This design was run with a modified .lib file in place of the original IHP SG13G2 PDK's. Gate delays, capacitances and power were changed (see the excerpt below), so these are not the results of the original IHP SG13G2. The PDK's .lef, .gds and wire RC files are unchanged.

--- config.mk ---
export PLATFORM = ihp-sg13g2
export DESIGN_NAME = nes_ppu_flat
export DESIGN_NICKNAME = d
export VERILOG_FILES = /design/src/rtl/nes_ppu_if.sv /design/src/rtl/nes_ppu.sv /design/src/flat_wrapper.sv
export SDC_FILE = /design/constraint.sdc
export NUM_CORES = 2
export LEC_CHECK = 0
export BUFFER_PORTS_ARGS = -buffer_cell sg13g2_buf_2
export CORE_UTILIZATION = 50
export DETAILED_ROUTE_END_ITERATION = 10
export LIB_FILES = /design/modified/sg13g2_stdcell_typ_1p20V_25C.lib
export PLACE_DENSITY = 0.68
export SLEW_MARGIN = 10
export SYNTH_ARGS = -nofsm -noshare
export SYNTH_HDL_FRONTEND = slang
export SYNTH_SLANG_ARGS = --single-unit
--- constraint.sdc ---
create_clock -name CLK -period 1.98 [get_ports CLK]
set_input_delay 0.396 -clock CLK [delete_from_list [all_inputs] [get_ports CLK]]
set_output_delay 0.396 -clock CLK [all_outputs]
set_load 0.02 [all_outputs]
--- src/rtl/nes_ppu_if.sv ---
// CPU-side register bus of the PPU ($2000-$2007).
// master = CPU bus decoder, slave = PPU core; read data and NMI_n flow back to the CPU.
interface nes_ppu_if;
    logic [2:0] CPU_ADDR;
    logic [7:0] CPU_DATA_IN;
    logic       CPU_wren;
    logic       CPU_rden;
    logic [7:0] CPU_DATA_OUT;
    logic       NMI_n;

    modport master (
        output CPU_ADDR, CPU_DATA_IN, CPU_wren, CPU_rden,
        input  CPU_DATA_OUT, NMI_n
    );

    modport slave (
        input  CPU_ADDR, CPU_DATA_IN, CPU_wren, CPU_rden,
        output CPU_DATA_OUT, NMI_n
    );
endinterface

--- src/rtl/nes_ppu.sv ---
// NES PPU core: $2000-$2007 registers, 341x262 dot timing, vblank/NMI, VRAM port,
// 32-entry palette, 256-byte OAM and a backdrop-colour video stream.
// Ports: CLK, RESET_n (async low), ENABLE (counter advance), cpu (register bus),
//   debug_enable_nmi, PPU_DATA_IN/OUT, PPU_ADDR, PPU_WRITE/READ strobes,
//   VGA_HS/VS (active low), VGA_R/G/B.
module nes_ppu #(
    parameter int DOTS_PER_LINE   = 341,
    parameter int LINES_PER_FRAME = 262
) (
    input  logic        CLK,
    input  logic        RESET_n,
    input  logic        ENABLE,
    nes_ppu_if.slave    cpu,
    input  logic        debug_enable_nmi,
    input  logic [7:0]  PPU_DATA_IN,
    output logic [7:0]  PPU_DATA_OUT,
    output logic [13:0] PPU_ADDR,
    output logic        PPU_WRITE,
    output logic        PPU_READ,
    output logic        VGA_HS,
    output logic        VGA_VS,
    output logic [3:0]  VGA_R,
    output logic [3:0]  VGA_G,
    output logic [3:0]  VGA_B
);

    typedef enum logic [1:0] {S_IDLE, S_WR, S_RD, S_RDW} st_t;

    st_t         state;
    logic        wren_q, rden_q;
    logic [8:0]  dot, line;
    logic        vblank;
    logic [7:0]  ctrl, mask, oam_addr, rbuf;
    logic [14:0] v, t;
    logic [2:0]  x;
    logic        w;
    logic [5:0]  pal [32];
    logic [7:0]  oam [256];

    logic        wr_edge, rd_edge, pal_hit, set_vb, clr_vb, vis;
    logic [4:0]  pal_idx;
    logic [14:0] inc;
    logic [7:0]  d;
    logic        unused_ok;

    assign d       = cpu.CPU_DATA_IN;
    assign wr_edge = cpu.CPU_wren & ~wren_q;
    // a write wins when both requests rise together
    assign rd_edge = cpu.CPU_rden & ~rden_q & ~wr_edge;
    assign pal_hit = (v[13:8] == 6'h3F);
    // sprite backdrop entries $10/$14/$18/$1C share storage with $00/$04/$08/$0C
    assign pal_idx = (v[4] && v[1:0] == 2'b00) ? {1'b0, v[3:0]} : v[4:0];
    assign inc     = ctrl[2] ? 15'd32 : 15'd1;
    assign set_vb  = ENABLE && line == 9'd241 && dot == 9'd1;
    assign clr_vb  = ENABLE && line == 9'd261 && dot == 9'd1;
    assign vis     = line < 9'd240 && dot >= 9'd1 && dot <= 9'd256;

    assign PPU_ADDR  = v[13:0];
    assign cpu.NMI_n = ~(vblank & ctrl[7] & debug_enable_nmi);
    assign unused_ok = ^{x, ctrl[6:3], ctrl[1:0], mask[7:4], mask[2:0]};

    always_ff @(posedge CLK) begin
        if (wr_edge && cpu.CPU_ADDR == 3'd7 && pal_hit)
            pal[pal_idx] <= d[5:0];
        if (wr_edge && cpu.CPU_ADDR == 3'd4)
            oam[oam_addr] <= d;
    end

    always_ff @(posedge CLK or negedge RESET_n) begin
        if (!RESET_n) begin
            state            <= S_IDLE;
            wren_q           <= 1'b0;
            rden_q           <= 1'b0;
            dot              <= '0;
            line             <= '0;
            vblank           <= 1'b0;
            ctrl             <= '0;
            mask             <= '0;
            oam_addr         <= '0;
            rbuf             <= '0;
            v                <= '0;
            t                <= '0;
            x                <= '0;
            w                <= 1'b0;
            cpu.CPU_DATA_OUT <= '0;
            PPU_DATA_OUT     <= '0;
            PPU_WRITE        <= 1'b0;
            PPU_READ         <= 1'b0;
            VGA_HS           <= 1'b1;
            VGA_VS           <= 1'b1;
            VGA_R            <= '0;
            VGA_G            <= '0;
            VGA_B            <= '0;
        end else begin
            wren_q    <= cpu.CPU_wren;
            rden_q    <= cpu.CPU_rden;
            PPU_WRITE <= 1'b0;
            PPU_READ  <= 1'b0;

            if (ENABLE) begin
                if (dot == 9'(DOTS_PER_LINE - 1)) begin
                    dot  <= '0;
                    line <= (line == 9'(LINES_PER_FRAME - 1)) ? 9'd0 : line + 9'd1;
                end else begin
                    dot <= dot + 9'd1;
                end
            end

            // VRAM cycle sequencing: address advances only after the strobe/data cycle
            unique case (state)
                S_WR: begin
                    v     <= v + inc;
                    state <= S_IDLE;
                end
                S_RD:  state <= S_RDW;
                S_RDW: begin
                    rbuf  <= PPU_DATA_IN;
                    v     <= v + inc;
                    state <= S_IDLE;
                end
                default: ;
            endcase

            if (wr_edge) begin
                case (cpu.CPU_ADDR)
                    3'd0: begin
                        ctrl      <= d;
                        t[11:10]  <= d[1:0];
                    end
                    3'd1: mask     <= d;
                    3'd3: oam_addr <= d;
                    3'd4: oam_addr <= oam_addr + 8'd1;
                    3'd5: begin
                        if (!w) begin
                            x      <= d[2:0];
                            t[4:0] <= d[7:3];
                        end else begin
                            t[14:12] <= d[2:0];
                            t[9:5]   <= d[7:3];
                        end
                        w <= ~w;
                    end
                    3'd6: begin
                        if (!w) begin
                            t[13:8] <= d[5:0];
                            t[14]   <= 1'b0;
                        end else begin
                            t[7:0] <= d;
                            v      <= {t[14:8], d};
                        end
                        w <= ~w;
                    end
                    3'd7: begin
                        if (pal_hit) begin
                            v <= v + inc;
                        end else begin
                            PPU_DATA_OUT <= d;
                            PPU_WRITE    <= 1'b1;
                            state        <= S_WR;
                        end
                    end
                    default: ;
                endcase
            end

            if (rd_edge) begin
                case (cpu.CPU_ADDR)
                    3'd2: begin
                        cpu.CPU_DATA_OUT <= {vblank, 7'b0};
                        w                <= 1'b0;
                    end
                    3'd4: cpu.CPU_DATA_OUT <= oam[oam_addr];
                    3'd7: begin
                        cpu.CPU_DATA_OUT <= pal_hit ? {2'b00, pal[pal_idx]} : rbuf;
                        PPU_READ         <= 1'b1;
                        state            <= S_RD;
                    end
                    default: ;
                endcase
            end

            // set is evaluated last so it beats a same-cycle $2002 clear
            if (rd_edge && cpu.CPU_ADDR == 3'd2)
                vblank <= 1'b0;
            if (clr_vb)
                vblank <= 1'b0;
            if (set_vb)
                vblank <= 1'b1;

            if (vis && mask[3]) begin
                VGA_R <= {pal[0][5:4], pal[0][5:4]};
                VGA_G <= {pal[0][3:2], pal[0][3:2]};
                VGA_B <= {pal[0][1:0], pal[0][1:0]};
            end else begin
                VGA_R <= '0;
                VGA_G <= '0;
                VGA_B <= '0;
            end
            VGA_HS <= ~(dot >= 9'd277 && dot <= 9'd301);
            VGA_VS <= ~(line >= 9'd245 && line <= 9'd247);
        end
    end

endmodule

--- src/flat_wrapper.sv ---
// flat-port wrapper written by rule: the top's interface ports become plain ports
module nes_ppu_flat 
#(
    parameter int DOTS_PER_LINE   = 341,
    parameter int LINES_PER_FRAME = 262
)
  (CLK, RESET_n, ENABLE, debug_enable_nmi, PPU_DATA_IN, PPU_DATA_OUT, PPU_ADDR, PPU_WRITE, PPU_READ, VGA_HS, VGA_VS, VGA_R, VGA_G, VGA_B, cpu_CPU_ADDR, cpu_CPU_DATA_IN, cpu_CPU_wren, cpu_CPU_rden, cpu_CPU_DATA_OUT, cpu_NMI_n);
  nes_ppu_if cpu_i ();
  input  logic CLK;
  input  logic RESET_n;
  input  logic ENABLE;
  input  logic debug_enable_nmi;
  input  logic [7:0] PPU_DATA_IN;
  output logic [7:0] PPU_DATA_OUT;
  output logic [13:0] PPU_ADDR;
  output logic PPU_WRITE;
  output logic PPU_READ;
  output logic VGA_HS;
  output logic VGA_VS;
  output logic [3:0] VGA_R;
  output logic [3:0] VGA_G;
  output logic [3:0] VGA_B;
  input wire logic [$bits(cpu_i.CPU_ADDR)-1:0] cpu_CPU_ADDR;
  input wire logic [$bits(cpu_i.CPU_DATA_IN)-1:0] cpu_CPU_DATA_IN;
  input wire logic [$bits(cpu_i.CPU_wren)-1:0] cpu_CPU_wren;
  input wire logic [$bits(cpu_i.CPU_rden)-1:0] cpu_CPU_rden;
  output wire logic [$bits(cpu_i.CPU_DATA_OUT)-1:0] cpu_CPU_DATA_OUT;
  output wire logic [$bits(cpu_i.NMI_n)-1:0] cpu_NMI_n;
  assign cpu_i.CPU_ADDR = cpu_CPU_ADDR;
  assign cpu_i.CPU_DATA_IN = cpu_CPU_DATA_IN;
  assign cpu_i.CPU_wren = cpu_CPU_wren;
  assign cpu_i.CPU_rden = cpu_CPU_rden;
  assign cpu_CPU_DATA_OUT = cpu_i.CPU_DATA_OUT;
  assign cpu_NMI_n = cpu_i.NMI_n;
  nes_ppu #(.DOTS_PER_LINE(DOTS_PER_LINE), .LINES_PER_FRAME(LINES_PER_FRAME)) u_core (.CLK(CLK), .RESET_n(RESET_n), .ENABLE(ENABLE), .cpu(cpu_i), .debug_enable_nmi(debug_enable_nmi), .PPU_DATA_IN(PPU_DATA_IN), .PPU_DATA_OUT(PPU_DATA_OUT), .PPU_ADDR(PPU_ADDR), .PPU_WRITE(PPU_WRITE), .PPU_READ(PPU_READ), .VGA_HS(VGA_HS), .VGA_VS(VGA_VS), .VGA_R(VGA_R), .VGA_G(VGA_G), .VGA_B(VGA_B));
endmodule
--- ihp-sg13g2_excerpts/config.mk ---
# Excerpt of ihp-sg13g2/config.mk
# The design's config.mk overrides what is set with ?=.
export DONT_USE_CELLS += \
sg13g2_lgcp_1 \
sg13g2_sighold \
sg13g2_slgcp_1 \
sg13g2_dfrbp_2
export MIN_ROUTING_LAYER    ?= Metal2
export MAX_ROUTING_LAYER    ?= Metal5
--- ihp-sg13g2_excerpts/tech.lef ---
# Excerpt of ihp-sg13g2/lef/sg13g2_tech.lef
LAYER Metal1
  TYPE ROUTING ;
  DIRECTION HORIZONTAL ;
  PITCH 0.42 ;
  WIDTH 0.16 ;
END Metal1
LAYER Metal2
  TYPE ROUTING ;
  DIRECTION VERTICAL ;
  PITCH 0.48 ;
  WIDTH 0.20 ;
END Metal2
LAYER Metal3
  TYPE ROUTING ;
  DIRECTION HORIZONTAL ;
  PITCH 0.42 ;
  WIDTH 0.20 ;
END Metal3
LAYER Metal4
  TYPE ROUTING ;
  DIRECTION VERTICAL ;
  PITCH 0.48 ;
  WIDTH 0.20 ;
END Metal4
LAYER Metal5
  TYPE ROUTING ;
  DIRECTION HORIZONTAL ;
  PITCH 0.42 ;
  WIDTH 0.20 ;
END Metal5
# Excerpt of ihp-sg13g2/lef/sg13g2_stdcell.lef
SITE CoreSite
  CLASS CORE ;
  SIZE 0.48 BY 3.78 ;
END CoreSite
--- ihp-sg13g2_excerpts/setRC.tcl ---
# Excerpt of ihp-sg13g2/setRC.tcl
# kohm/um and pF/um, for estimates until the routed wires are extracted.
set_layer_rc -layer Metal2 -resistance 2.53519E-03 -capacitance 1.69121E-04
set_layer_rc -layer Metal3 -resistance 1.54329E-03 -capacitance 1.82832E-04
set_layer_rc -layer Metal4 -resistance 6.31424E-04 -capacitance 1.66454E-04
set_layer_rc -layer Metal5 -resistance 6.84051E-04 -capacitance 8.57431E-05
set_wire_rc -signal -resistance 2.07259E-03 -capacitance 1.73072E-04
set_wire_rc -clock -resistance 2.48603E-03 -capacitance 1.44812E-04
--- ihp-sg13g2_excerpts/modified/cells.lib ---
/* modified .lib (not the original values) */
/* Excerpt of the modified library that the flow read. It holds, for a selection of cell families,
   the type with the most total area after synthesis. Some cells of the worst setup path after
   synthesis are included. Some of that path's arcs have their delay table, with only the index
   points near the path's slews and loads. Of an arc's conditions, only those that set its delay on
   the path are kept. Further tables are examples, with their first few index points only.
   Everything else is left out. */
/* /design/modified/sg13g2_stdcell_typ_1p20V_25C.lib (modified) */
library (sg13g2_stdcell_typ_1p20V_25C) {
  delay_model : table_lookup;
  capacitive_load_unit (1,pf);
  leakage_power_unit : "1pW";
  time_unit : "1ns";
  voltage_unit : "1V";
  input_threshold_pct_fall : 50;
  input_threshold_pct_rise : 50;
  nom_voltage : 1.2;
  output_threshold_pct_fall : 50;
  output_threshold_pct_rise : 50;
  slew_lower_threshold_pct_fall : 20;
  slew_lower_threshold_pct_rise : 20;
  slew_upper_threshold_pct_fall : 80;
  slew_upper_threshold_pct_rise : 80;
  power_lut_template (POWER_7x7ds1) {
    variable_1 : input_transition_time;
    variable_2 : total_output_net_capacitance;
  }
  lu_table_template (TIMING_DELAY_7x7ds1) {
    variable_1 : input_net_transition;
    variable_2 : total_output_net_capacitance;
  }
  power_lut_template (passive_POWER_7x1ds1) {
    variable_1 : input_transition_time;
  }
  cell (sg13g2_a21oi_1) {
    area : 9.072;
    pin (Y) {
      direction : "output";
      function : "!((A1*A2)+B1)";
      timing () {
        related_pin : "B1";
        timing_sense : negative_unate;
        timing_type : combinational;
        when : "(A1 * !A2)";
        cell_rise (TIMING_DELAY_7x7ds1) {
          index_1 ("0.0186, 0.0966");
          index_2 ("0.001, 0.0234");
          values ( \
            "0.0500045, 0.201007", \
            "0.0807658, 0.240824" \
          );
        }
      }
    }
    pin (A1) {
      direction : "input";
      capacitance : 0.00304406;
    }
    pin (A2) {
      direction : "input";
      capacitance : 0.00307998;
    }
    pin (B1) {
      direction : "input";
      capacitance : 0.00290707;
    }
  }
  cell (sg13g2_a22oi_1) {
    area : 10.8486;
    cell_leakage_power : 105.537;
    pin (Y) {
      direction : "output";
      function : "!((A1*A2)+(B1*B2))";
    }
    pin (A1) {
      direction : "input";
      capacitance : 0.00313465;
    }
    pin (A2) {
      direction : "input";
      capacitance : 0.00312665;
    }
    pin (B1) {
      direction : "input";
      capacitance : 0.00306825;
    }
    pin (B2) {
      direction : "input";
      capacitance : 0.00304554;
    }
  }
  cell (sg13g2_and2_1) {
    area : 9.072;
    cell_leakage_power : 100.455;
    pin (X) {
      direction : "output";
      function : "(A*B)";
    }
    pin (A) {
      direction : "input";
      capacitance : 0.00350873;
    }
    pin (B) {
      direction : "input";
      capacitance : 0.00349985;
    }
  }
  cell (sg13g2_and3_1) {
    area : 12.7008;
    pin (X) {
      direction : "output";
      function : "(A*B*C)";
      timing () {
        related_pin : "C";
        timing_sense : positive_unate;
        timing_type : combinational;
        cell_rise (TIMING_DELAY_7x7ds1) {
          index_1 ("0.0186, 0.0966");
          index_2 ("0.001, 0.0234, 0.039");
          values ( \
            "0.0947287, 0.164058, 0.204636", \
            "0.12144, 0.19137, 0.231857" \
          );
        }
      }
    }
    pin (A) {
      direction : "input";
      capacitance : 0.00349929;
    }
    pin (B) {
      direction : "input";
      capacitance : 0.00346989;
    }
    pin (C) {
      direction : "input";
      capacitance : 0.00348102;
    }
  }
  cell (sg13g2_buf_2) {
    area : 9.072;
    cell_leakage_power : 137.974;
    pin (X) {
      direction : "output";
      function : "A";
      timing () {
        related_pin : "A";
        timing_sense : positive_unate;
        timing_type : combinational;
        cell_rise (TIMING_DELAY_7x7ds1) {
          index_1 ("0.0186, 0.0966");
          index_2 ("0.001, 0.0468, 0.078");
          values ( \
            "0.0398085, 0.0896034, 0.120677", \
            "0.066391, 0.116953, 0.147992" \
          );
        }
      }
      internal_power () {
        related_pin : "A";
        rise_power (POWER_7x7ds1) {
          index_1 ("0.0186, 0.0966, 0.174");
          index_2 ("0.001, 0.0468");
          values ( \
            "0.0169016, 0.0186168", \
            "0.0164409, 0.0177209", \
            "0.0165723, 0.0172682" \
          );
        }
      }
    }
    pin (A) {
      direction : "input";
      capacitance : 0.00251449;
    }
  }
  cell (sg13g2_dfrbpq_1) {
    area : 48.9888;
    cell_leakage_power : 229.732;
    pin (Q) {
      direction : "output";
      function : "IQ";
      timing () {
        related_pin : "CLK";
        timing_sense : non_unate;
        timing_type : rising_edge;
        cell_rise (TIMING_DELAY_7x7ds1) {
          index_1 ("0.0186, 0.0966, 0.174");
          index_2 ("0.001, 0.0234, 0.039");
          values ( \
            "0.123486, 0.175029, 0.209249", \
            "0.153168, 0.205165, 0.239476", \
            "0.173446, 0.225348, 0.25965" \
          );
        }
      }
    }
    pin (CLK) {
      direction : "input";
      capacitance : 0.00357289;
      internal_power () {
        rise_power (passive_POWER_7x1ds1) {
          index_1 ("0.0186, 0.0966");
          values ( \
            "0.0217622, 0.0210012" \
          );
        }
      }
    }
    pin (D) {
      direction : "input";
      capacitance : 0.00183131;
    }
    pin (RESET_B) {
      direction : "input";
      capacitance : 0.00656179;
    }
    ff (IQ,IQN) {
      clear : "RESET_B'";
      clocked_on : "CLK";
      next_state : "D";
    }
  }
  cell (sg13g2_inv_1) {
    area : 5.4432;
    cell_leakage_power : 34.0217;
    pin (Y) {
      direction : "output";
      function : "!(A)";
      timing () {
        related_pin : "A";
        timing_sense : negative_unate;
        timing_type : combinational;
        cell_rise (TIMING_DELAY_7x7ds1) {
          index_1 ("0.0186, 0.0966, 0.174");
          index_2 ("0.001, 0.0234");
          values ( \
            "0.0160405, 0.0662196", \
            "0.0310701, 0.0993556", \
            "0.0385783, 0.125603" \
          );
        }
      }
    }
    pin (A) {
      direction : "input";
      capacitance : 0.00412913;
    }
  }
  cell (sg13g2_mux2_1) {
    area : 18.144;
    cell_leakage_power : 115.779;
    pin (X) {
      direction : "output";
      function : "(!S*A0)+(S*A1)";
      timing () {
        related_pin : "A0";
        timing_sense : positive_unate;
        timing_type : combinational;
        cell_rise (TIMING_DELAY_7x7ds1) {
          index_1 ("0.0186, 0.0966, 0.174");
          index_2 ("0.001, 0.0234");
          values ( \
            "0.0793178, 0.150218", \
            "0.114972, 0.186207", \
            "0.139235, 0.211366" \
          );
        }
      }
      internal_power () {
        related_pin : "S";
        rise_power (POWER_7x7ds1) {
          index_1 ("0.0186, 0.0966, 0.174");
          index_2 ("0.001, 0.0234, 0.039");
          values ( \
            "0.0127075, 0.0132403, 0.0132788", \
            "0.0125796, 0.0130854, 0.0131672", \
            "0.0125359, 0.0129426, 0.0130289" \
          );
        }
      }
    }
    pin (A0) {
      direction : "input";
      capacitance : 0.00286397;
    }
    pin (A1) {
      direction : "input";
      capacitance : 0.00297115;
    }
    pin (S) {
      direction : "input";
      capacitance : 0.00520182;
    }
  }
  cell (sg13g2_nand3_1) {
    area : 9.072;
    cell_leakage_power : 52.3109;
    pin (Y) {
      direction : "output";
      function : "!(A*B*C)";
    }
    pin (A) {
      direction : "input";
      capacitance : 0.00411807;
    }
    pin (B) {
      direction : "input";
      capacitance : 0.00430357;
    }
    pin (C) {
      direction : "input";
      capacitance : 0.00426021;
    }
  }
  cell (sg13g2_nand4_1) {
    area : 10.8864;
    pin (Y) {
      direction : "output";
      function : "!(A*B*C*D)";
      timing () {
        related_pin : "D";
        timing_sense : negative_unate;
        timing_type : combinational;
        cell_fall (TIMING_DELAY_7x7ds1) {
          index_1 ("0.0186, 0.0966");
          index_2 ("0.001, 0.0234");
          values ( \
            "0.0605581, 0.19045", \
            "0.0794196, 0.211689" \
          );
        }
      }
    }
    pin (A) {
      direction : "input";
      capacitance : 0.00410557;
    }
    pin (B) {
      direction : "input";
      capacitance : 0.00430479;
    }
    pin (C) {
      direction : "input";
      capacitance : 0.00433157;
    }
    pin (D) {
      direction : "input";
      capacitance : 0.00428906;
    }
  }
  cell (sg13g2_nor2_1) {
    area : 7.2576;
    cell_leakage_power : 43.1202;
    pin (Y) {
      direction : "output";
      function : "!(A+B)";
    }
    pin (A) {
      direction : "input";
      capacitance : 0.00364882;
    }
    pin (B) {
      direction : "input";
      capacitance : 0.00350287;
    }
  }
  cell (sg13g2_nor4_2) {
    area : 21.7728;
    pin (Y) {
      direction : "output";
      function : "!(A+B+C+D)";
      timing () {
        related_pin : "C";
        timing_sense : negative_unate;
        timing_type : combinational;
        cell_rise (TIMING_DELAY_7x7ds1) {
          index_1 ("0.0186, 0.0966, 0.174");
          index_2 ("0.001, 0.0468");
          values ( \
            "0.106128, 0.425147", \
            "0.133591, 0.45545", \
            "0.152053, 0.483624" \
          );
        }
      }
    }
    pin (A) {
      direction : "input";
      capacitance : 0.00691066;
    }
    pin (B) {
      direction : "input";
      capacitance : 0.00686059;
    }
    pin (C) {
      direction : "input";
      capacitance : 0.00680647;
    }
    pin (D) {
      direction : "input";
      capacitance : 0.00664076;
    }
  }
  cell (sg13g2_o21ai_1) {
    area : 9.072;
    cell_leakage_power : 105.111;
    pin (Y) {
      direction : "output";
      function : "!((A1+A2)*B1)";
      timing () {
        related_pin : "A1";
        timing_sense : negative_unate;
        timing_type : combinational;
        cell_rise (TIMING_DELAY_7x7ds1) {
          index_1 ("0.0186, 0.0966, 0.174");
          index_2 ("0.001, 0.0234");
          values ( \
            "0.0688467, 0.230336", \
            "0.0982087, 0.263713", \
            "0.117301, 0.292278" \
          );
        }
      }
    }
    pin (A1) {
      direction : "input";
      capacitance : 0.00360756;
    }
    pin (A2) {
      direction : "input";
      capacitance : 0.00357444;
    }
    pin (B1) {
      direction : "input";
      capacitance : 0.0034343;
    }
  }
  cell (sg13g2_or2_1) {
    area : 9.072;
    cell_leakage_power : 55.1496;
    pin (X) {
      direction : "output";
      function : "(A+B)";
      timing () {
        related_pin : "A";
        timing_sense : positive_unate;
        timing_type : combinational;
        cell_rise (TIMING_DELAY_7x7ds1) {
          index_1 ("0.0186, 0.0966, 0.174");
          index_2 ("0.001, 0.0234, 0.039");
          values ( \
            "0.0569304, 0.123564, 0.167432", \
            "0.0944657, 0.161628, 0.205549", \
            "0.118672, 0.186713, 0.230592" \
          );
        }
      }
    }
    pin (A) {
      direction : "input";
      capacitance : 0.0029625;
    }
    pin (B) {
      direction : "input";
      capacitance : 0.00275654;
    }
  }
  cell (sg13g2_tiehi) {
    area : 7.2576;
    cell_leakage_power : 30.1944;
    pin (L_HI) {
      direction : "output";
      function : "1";
    }
  }
  cell (sg13g2_xnor2_1) {
    area : 14.5152;
    cell_leakage_power : 97.3835;
    pin (Y) {
      direction : "output";
      function : "!(A^B)";
    }
    pin (A) {
      direction : "input";
      capacitance : 0.00545314;
    }
    pin (B) {
      direction : "input";
      capacitance : 0.00493566;
    }
  }
  cell (sg13g2_xor2_1) {
    area : 14.5152;
    pin (X) {
      direction : "output";
      function : "(A^B)";
      timing () {
        related_pin : "B";
        timing_sense : positive_unate;
        timing_type : combinational;
        when : "!A";
        cell_fall (TIMING_DELAY_7x7ds1) {
          index_1 ("0.0186, 0.0966, 0.174");
          index_2 ("0.001, 0.0234");
          values ( \
            "0.0801549, 0.140457", \
            "0.111056, 0.172789", \
            "0.132099, 0.195384" \
          );
        }
      }
    }
    pin (A) {
      direction : "input";
      capacitance : 0.00557291;
    }
    pin (B) {
      direction : "input";
      capacitance : 0.00498154;
    }
  }
}
# results with the modified .lib
Word level (Yosys, flattened, before mapping)

Memories as Yosys holds them, arrays and structs flattened.
Cells that the tools add are included.

Register bits after elaboration: 106
Memory bits (writable): 2240
Bits of input ports: 25
Output and inout port bits: 47
Word-level logic and storage cells: 142
Memories kept: 2

$add $sub $neg: 4
$lt $le $gt $ge: 7
Equality and inequality tests: 17
Mux-type cells: 45
Bitwise operators: 13
Reduce and logical (&&, ||, !) cells: 31

Memory list:

| memory     | words | width | read ports | clocked after memory_dff | wr ports | line          | RTL |
|---|---|---|---|---|---|---|---|
| u_core.oam | 256   | 8     | 1          | 0                        | 1        | nes_ppu.sv:38 | `logic [7:0] oam [256];` |
| u_core.pal | 32    | 6     | 2          | 0                        | 1        | nes_ppu.sv:37 | `logic [5:0] pal [32];` |

Operators with widths:

| kind                  | count |
|---|---|
| $mux W15              | 4 |
| $pmux W15 S2          | 1 |
| $pmux W8 S3           | 1 |
| $pmux W10 S2          | 1 |
| $add A9 B1 Y9 const B | 2 |
| $eq A9 B9 Y1 const B  | 2 |
| $le A9 B9 Y1 const B  | 2 |
| $mux W9               | 2 |
| $mux W1               | 16 |
| $mux W8               | 2 |
| $pmux W8 S2           | 1 |
| $add A15 B15 Y15      | 1 |
| $mux W5               | 3 |
| $logic_and A1 B1 Y1   | 14 |
| $eq A3 B3 Y1 const B  | 4 |
| $mux W4               | 3 |
| $mux W2               | 5 |
| $reduce_and A2 Y1     | 5 |
| $eq A9 B1 Y1 const B  | 1 |
| $eq A9 B8 Y1 const B  | 1 |
| $ge A9 B1 Y1 const B  | 1 |
| $ge A9 B8 Y1 const B  | 1 |
| $ge A9 B9 Y1 const B  | 1 |
| $le A9 B8 Y1 const B  | 1 |
| 23 further kinds      | 42 |

Depth between registers and ports, before layout

Word-level depth: 8
Mapped depth: 14
Depth with buffers taken out: 8

Least setup slack after synthesis

No wires, ideal clock.

Path type: input to register
From: in ENABLE
To: reg u_core.line[8]
Library setup time: 0.100 ns
Arrival: 1.470 ns
Required time: 1.880 ns
Setup slack: 0.410 ns
Stages on the path: 11
Path buffers: 4
Cell sequence: buf_1 > nand4_1 > nor4_2 > buf_4 > and4_1 > buf_1 > and3_1 > buf_2 > nand4_1 > xor2_1 > a21oi_1

Longest elaborated chain between the ends: 1

Ends and longest elaborated chain:

| element                     | line               | RTL |
|---|---|---|
| start, declared             | flat_wrapper.sv:11 | `input logic ENABLE;` |
| $reduce_and A2 Y1 (no line) | n/a                |  |
| end signal, assigned        | nes_ppu.sv:103     | `line <= (line == 9'(LINES_PER_FRAME - 1)) ? 9'd0 : line + 9'd1;` |
| end, declared               | nes_ppu.sv:31      | `logic [8:0] dot, line;` |

Every way passes these cells.
A chain may end at the register's enable or synchronous reset.

Worst setup path in the final report

From: reg u_core.oam_addr[0]
To: reg, netlist name u_core.cpu.CPU_DATA_OUT[0]

Longest elaborated chain between the ends: 2

Ends and longest elaborated chain:

| element                | line           | RTL |
|---|---|---|
| start, declared        | nes_ppu.sv:33  | `logic [7:0] ctrl, mask, oam_addr, rbuf;` |
| start signal, assigned | nes_ppu.sv:132 | `3'd4: oam_addr <= oam_addr + 8'd1;` |
| $mem_v2 Z256 W8        | n/a            |  |
| $pmux W8 S3            | nes_ppu.sv:167 | `case (cpu.CPU_ADDR)` |

Every way passes these cells.

Cells and area after synthesis, for the excerpt's cell types

Cells by type:

| library cell                  | count | area (µm²) |
|---|---|---|
| dfrbpq_1                      | 2305  | 112919.2 |
| mux2_1                        | 2322  | 42130.4 |
| buf_2                         | 393   | 3565.3 |
| nor2_1                        | 336   | 2438.6 |
| a22oi_1                       | 170   | 1844.3 |
| o21ai_1                       | 158   | 1433.4 |
| nand3_1                       | 150   | 1360.8 |
| a21oi_1                       | 82    | 743.9 |
| nand4_1                       | 52    | 566.1 |
| and2_1                        | 55    | 499.0 |
| xnor2_1                       | 19    | 275.8 |
| xor2_1                        | 13    | 188.7 |
| or2_1                         | 13    | 117.9 |
| inv_1                         | 19    | 103.4 |
| nor4_2                        | 3     | 65.3 |
| and3_1                        | 5     | 63.5 |
| tiehi                         | 1     | 7.3 |
| types not in the excerpt (26) | 1531  | 29631.0 |
| all cells                     | 7627  | 197953.7 |

Slew, load and delay along the worst setup path after synthesis

No wires, ideal clock.

Path type: input to register
Input arrival: 0.3960 ns

Arcs:

| library cell | timing arc | edges        | slew at the input (ns) | fanout | load capacitance (pF) | arc delay (ns) | arrival at the output (ns) |
|---|---|---|---|---|---|---|---|
| buf_1        | A to X     | rise to rise | 0.0000                 | 5      | 0.0227                | 0.0748         | 0.4708 |
| nand4_1      | D to Y     | rise to fall | 0.0716                 | 1      | 0.0068                | 0.1073         | 0.5780 |
| nor4_2       | C to Y     | fall to rise | 0.0850                 | 1      | 0.0037                | 0.1485         | 0.7265 |
| buf_4        | A to X     | rise to rise | 0.1146                 | 10     | 0.0383                | 0.1069         | 0.8334 |
| and4_1       | D to X     | rise to rise | 0.0409                 | 1      | 0.0022                | 0.1399         | 0.9734 |
| buf_1        | A to X     | rise to rise | 0.0334                 | 3      | 0.0130                | 0.0649         | 1.0382 |
| and3_1       | C to X     | rise to rise | 0.0447                 | 1      | 0.0026                | 0.1085         | 1.1467 |
| buf_2        | A to X     | rise to rise | 0.0293                 | 4      | 0.0184                | 0.0624         | 1.2091 |
| nand4_1      | D to Y     | rise to fall | 0.0348                 | 1      | 0.0049                | 0.0872         | 1.2963 |
| xor2_1       | B to X     | fall to fall | 0.0735                 | 1      | 0.0028                | 0.1069         | 1.4032 |
| a21oi_1      | B1 to Y    | fall to rise | 0.0472                 | 1      | 0.0018                | 0.0669         | 1.4702 |

Arrival: 1.4702 ns
Required time: 1.8800 ns
Setup slack: 0.4099 ns

# results with the modified .lib
==> summary.txt <==
Timing
  • # setup viols final: 0
  • Slew @ Worst Pin: a little over 800 ps
  • Final count of hold timing violations: 0
  • Clock skew: 17.05 ps
  • Worst slew margin: roughly 67%
  • Final Cycle Share: between 90% and 100%
  • Max-slew violations: 0
  • RSZ-0062 raised after global routing: yes
  • Fin crit period: 1971 ps
  • Pins over their fanout limit: 1
  • Achievable Freq: about 510 MHz
  • Setup ws final: 8.785 ps

Logic synthesis
  • Main synth FF type: dfrbpq_1
  • Synth Warn #: 2
  • Distinct cell type count after synthesis: 43
  • Simple-gate share of the synthesized area: 4.507%
  • Largest family of logic cells by synthesized area: multiplexers
  • Syn avg cell area: between 20 and 30 sq um
  • Mapped Cells: between 7000 and 8000
  • Synth area leaders: dfrbpq_1 (57%), mux2_1 (21%), mux4_1 (9.6%), buf_2 (1.8%), buf_1 (1.3%)
  • Mapped Area: between 150000 and 200000 sq um
  • Seq/Total Area, Yosys: 57.04%
  • Compound-Gate Fraction of Synth Area: about 2.4%
  • XOR/XNOR Fraction of Synth Area: less than 1%
  • Yosys top cell area share: between 50% and 60%
  • Most frequent cells after synthesis: mux2_1 (2322), dfrbpq_1 (2305), mux4_1 (501)
  • Mux share of post-synthesis cell area: between 30 and 40%
  • Yosys top cell by area: dfrbpq_1
  • Most common cell in the netlist: mux2_1
  • Yosys reg bits: between 2000 and 2500

Run status
  • Failing checks: fanout limit
  • Run status: finished with violations

Worst setup path
  • Crit path max-delay family: simple AND/OR/NAND/NOR gates
  • CP max stage cell: mux4_1
  • CP Launch Type: register
  • Reg2reg setup slack: 9 ps
  • RR Endpoint: u_core.cpu.CPU_DATA_OUT[0]
  • CP required: between 2000 and 2500 ps
  • Crit end category: register
  • Worst R2R Path Depth: 11
  • Crit path max fanout: 8
  • CP arrival: 2200 ps
  • Critical path class: reg -> reg
  • CP bufs+invs: 4
  • CP Cell Sequence: buf_8 -> buf_4 -> buf_4 -> buf_2 -> mux4_1 -> mux2_1 -> a22oi_1 -> nand4_1 -> nor4_2 -> nand4_1 -> a21o_1
  • R2r startpoint: u_core.oam_addr[0]
  • Slowest stage delay, CP: ~250 ps

Hold path
  • Hold Path Stages: 1
  • Hold path startpoint: cpu_CPU_wren
  • Hold endpoint: u_core.wren_q
  • Hold Crit Class: in -> reg

Floorplanning
  • # IOs: 72
  • Core Box Area: 394600 sq um
  • Tap cells: 0
  • Die Width: between 600 and 700 microns
  • Die area: ~440000 sq um
  • Starting Density: approximately half
  • Die Ht: 664.2 microns
  • Row count: 166

Global routing
  • Metal4 Use GR: less than 1%
  • Routing usage on Metal3: between 20% and 30%
  • Gr usage total: between 10 and 15%
  • Antenna violations before repair: 4
  • Vias in the first global route: about 74000
  • Gr ovfl total: 0
  • Most used routing layer: Metal2
  • Largest net degree at the start of global routing: 17
  • Global-route wire length before repair: between 600 and 700 mm
  • Metal2 GRT Util: between 20% and 30%

Placement
  • Cells after DPL: 10490
  • RePlAce Congestion: 0.5256
  • Dpl ws: -254.2 ps
  • Total placed instance area: between 200000 and 250000 sq um
  • PortBufs: between 70 and 80
  • Dpl hpwl: roughly 350 mm

Power
  • Leak: 6102 nW
  • Maximum vdd drop: about 14 mV
  • Pwr dens: between 900 and 1000 nW/um^2

Detailed routing
  • WL/cell: a little over 40 microns
  • Pre-antenna DRT Iters: 5
  • Initial DRC Count: 4100
  • Residual DRC: 0
  • Vias per cell: ~6.4
  • Post-route ant nets: 0
  • DR vias: between 60000 and 70000
  • Final WL: 452.2 mm

CTS
  • TritonCTS buffer count: 370
  • Htree depth: 6
  • Longest Clk Path Bufs: 4
  • CTS tree: built
  • Sink Count: between 2000 and 2500
  • Clock transition at the registers of the reported paths: ~20 ps
  • Insertion delay to the later sink of the worst-skew pair: about 320 ps
  • Root buffer cell: buf_16

Final layout
  • Post-layout util: roughly three fifths
  • Antenna Cells: 0
  • Share of cells above drive strength 1: between 10% and 20%
  • Final Non-Filler Cells: roughly 11000
  • Nets: about 11000
  • Layout area overhead: 19.94%
  • # fillers: around 18000
  • Post-route cell area: about 240000 sq um

Job
  • # Max-Cap Violations: 0
[worst reg2reg max path: stages, from the launching register on]
cell,delay [ps]
dfrbpq_2,160
buf_8,80
buf_4,120
buf_4,120
buf_2,100
mux4_1,250
mux2_1,170
a22oi_1,160
nand4_1,190
nor4_2,190
nand4_1,180
a21o_1,180
[state kept, by name, summed over array words and instances (netlist names), 2 cells and up]
signal and flops:
u_core.dot 9, u_core.pal 168, u_core.VGA_B 2, u_core.state 2
u_core.PPU_DATA_OUT 8, u_core.t 6, u_core.cpu.CPU_DATA_OUT 8, u_core.oam 2048
u_core.v 14, u_core.VGA_R 2, u_core.rbuf 8, u_core.VGA_G 2
u_core.oam_addr 8, u_core.line 9, u_core.ctrl 2
[worst max-delay path by stage]
| stage | start | end | slack (ps) | cells after the start |
|---|---|---|---|---|
| 6_report | u_core.oam_addr[0] | u_core.cpu.CPU_DATA_OUT[0] | 9 | 11 |
| 5_1_grt | u_core.oam_addr[0] | u_core.cpu.CPU_DATA_OUT[6] | -30 | 13 |
| 4_1_cts | u_core.oam_addr[0] | u_core.cpu.CPU_DATA_OUT[0] | 0.07 | 11 |
| 3_5_place_dp | u_core.oam_addr[0] | u_core.cpu.CPU_DATA_OUT[2] | -250 | 15 |
| 3_3_place_gp | u_core.oam_addr[0] | u_core.cpu.CPU_DATA_OUT[2] | -310 | 15 |
| 2_1_floorplan | ENABLE | u_core.line[8] | 410 | 11 |
[cell usage in the layout (no fill, tap or decap), drive strengths merged]
master	instances
mux2	2322
dfrbpq	2305
tiehi	2216
buf	1998
mux4	501
nor2	342
nand2	186
a22oi	170
o21ai	158
nand3	150
nand2b	106
a21oi	83
and2	56
nand4	52
nor2b	41
a221oi	39
nor3	37
nor4	24
inv	21
xnor2	19
a21o	16
or2	13
xor2	13
nand3b	10
and4	8
and3	7
or4	4
or3	3
dlygate4sd3	1
[per-stage QoR]
| step | TNS, ps | power, mW | hold WS, ps |
|---|---|---|---|
| after floorplan | 0 | 146.4 | 218.3 |
| after global placement | -1779 | 150.5 | 236.2 |
| after detailed placement | -1585 | 150.6 | 237.6 |
| after CTS | 0 | 217.5 | 4.070 |
| after global routing | -38.79 | 220.5 | 15.89 |
| final | 0 | 218.0 | 163.8 |
[kinds of logic (layout without fill, tap and decap cells)]
group / Yosys count / count (layout)
other: 1 / 2216
AO/OA/AOI/OAI: 466 / 466
buffers and inverters: 961 / 2020
XOR/XNOR: 32 / 32
multiplexers: 2823 / 2823
flip-flops: 2305 / 2305
AND/OR/NAND/NOR: 1039 / 1039
[report_power, final]
| group | switching [mW] | internal (mW) | total (mW) |
|---|---|---|---|
| Sequential | 0.561 | 127 | 128 |
| Clock | 16.0 | 51.6 | 67.6 |
| Combinational | 8.30 | 14.5 | 22.7 |
[routing by layer]
layer,vias up,routed length (microns)
Metal4,69,19580
Metal5,-,912
Metal3,1803,211600
Metal1,34350,-
Metal2,33050,220100
[repair_timing]
| action | 4_1_cts | 5_1_grt |
|---|---|---|
| setup buffers | 3 | 3 |
| endpoints found under the setup margin | 17 | 58 |
| hold buffers | 1 | 0 |
| endpoints found under the hold margin | 1 | 0 |
| gates resized for setup | 26 | 66 |
| pin swaps | 16 | 38 |
[final cells by class]
cell class                 instances  area, sq um  share of cell area (%)
timing repair buffer            1596        14470                   6.096
multi-input combinational       4360        75590                   31.84
inverter                          21        117.9                 0.04967
sequential                      2305       112900                   47.56
tie                             2216        16080                   6.773
clock buffer                     403        18250                   7.686
Note: power is estimated with default switching activity, not from simulation.
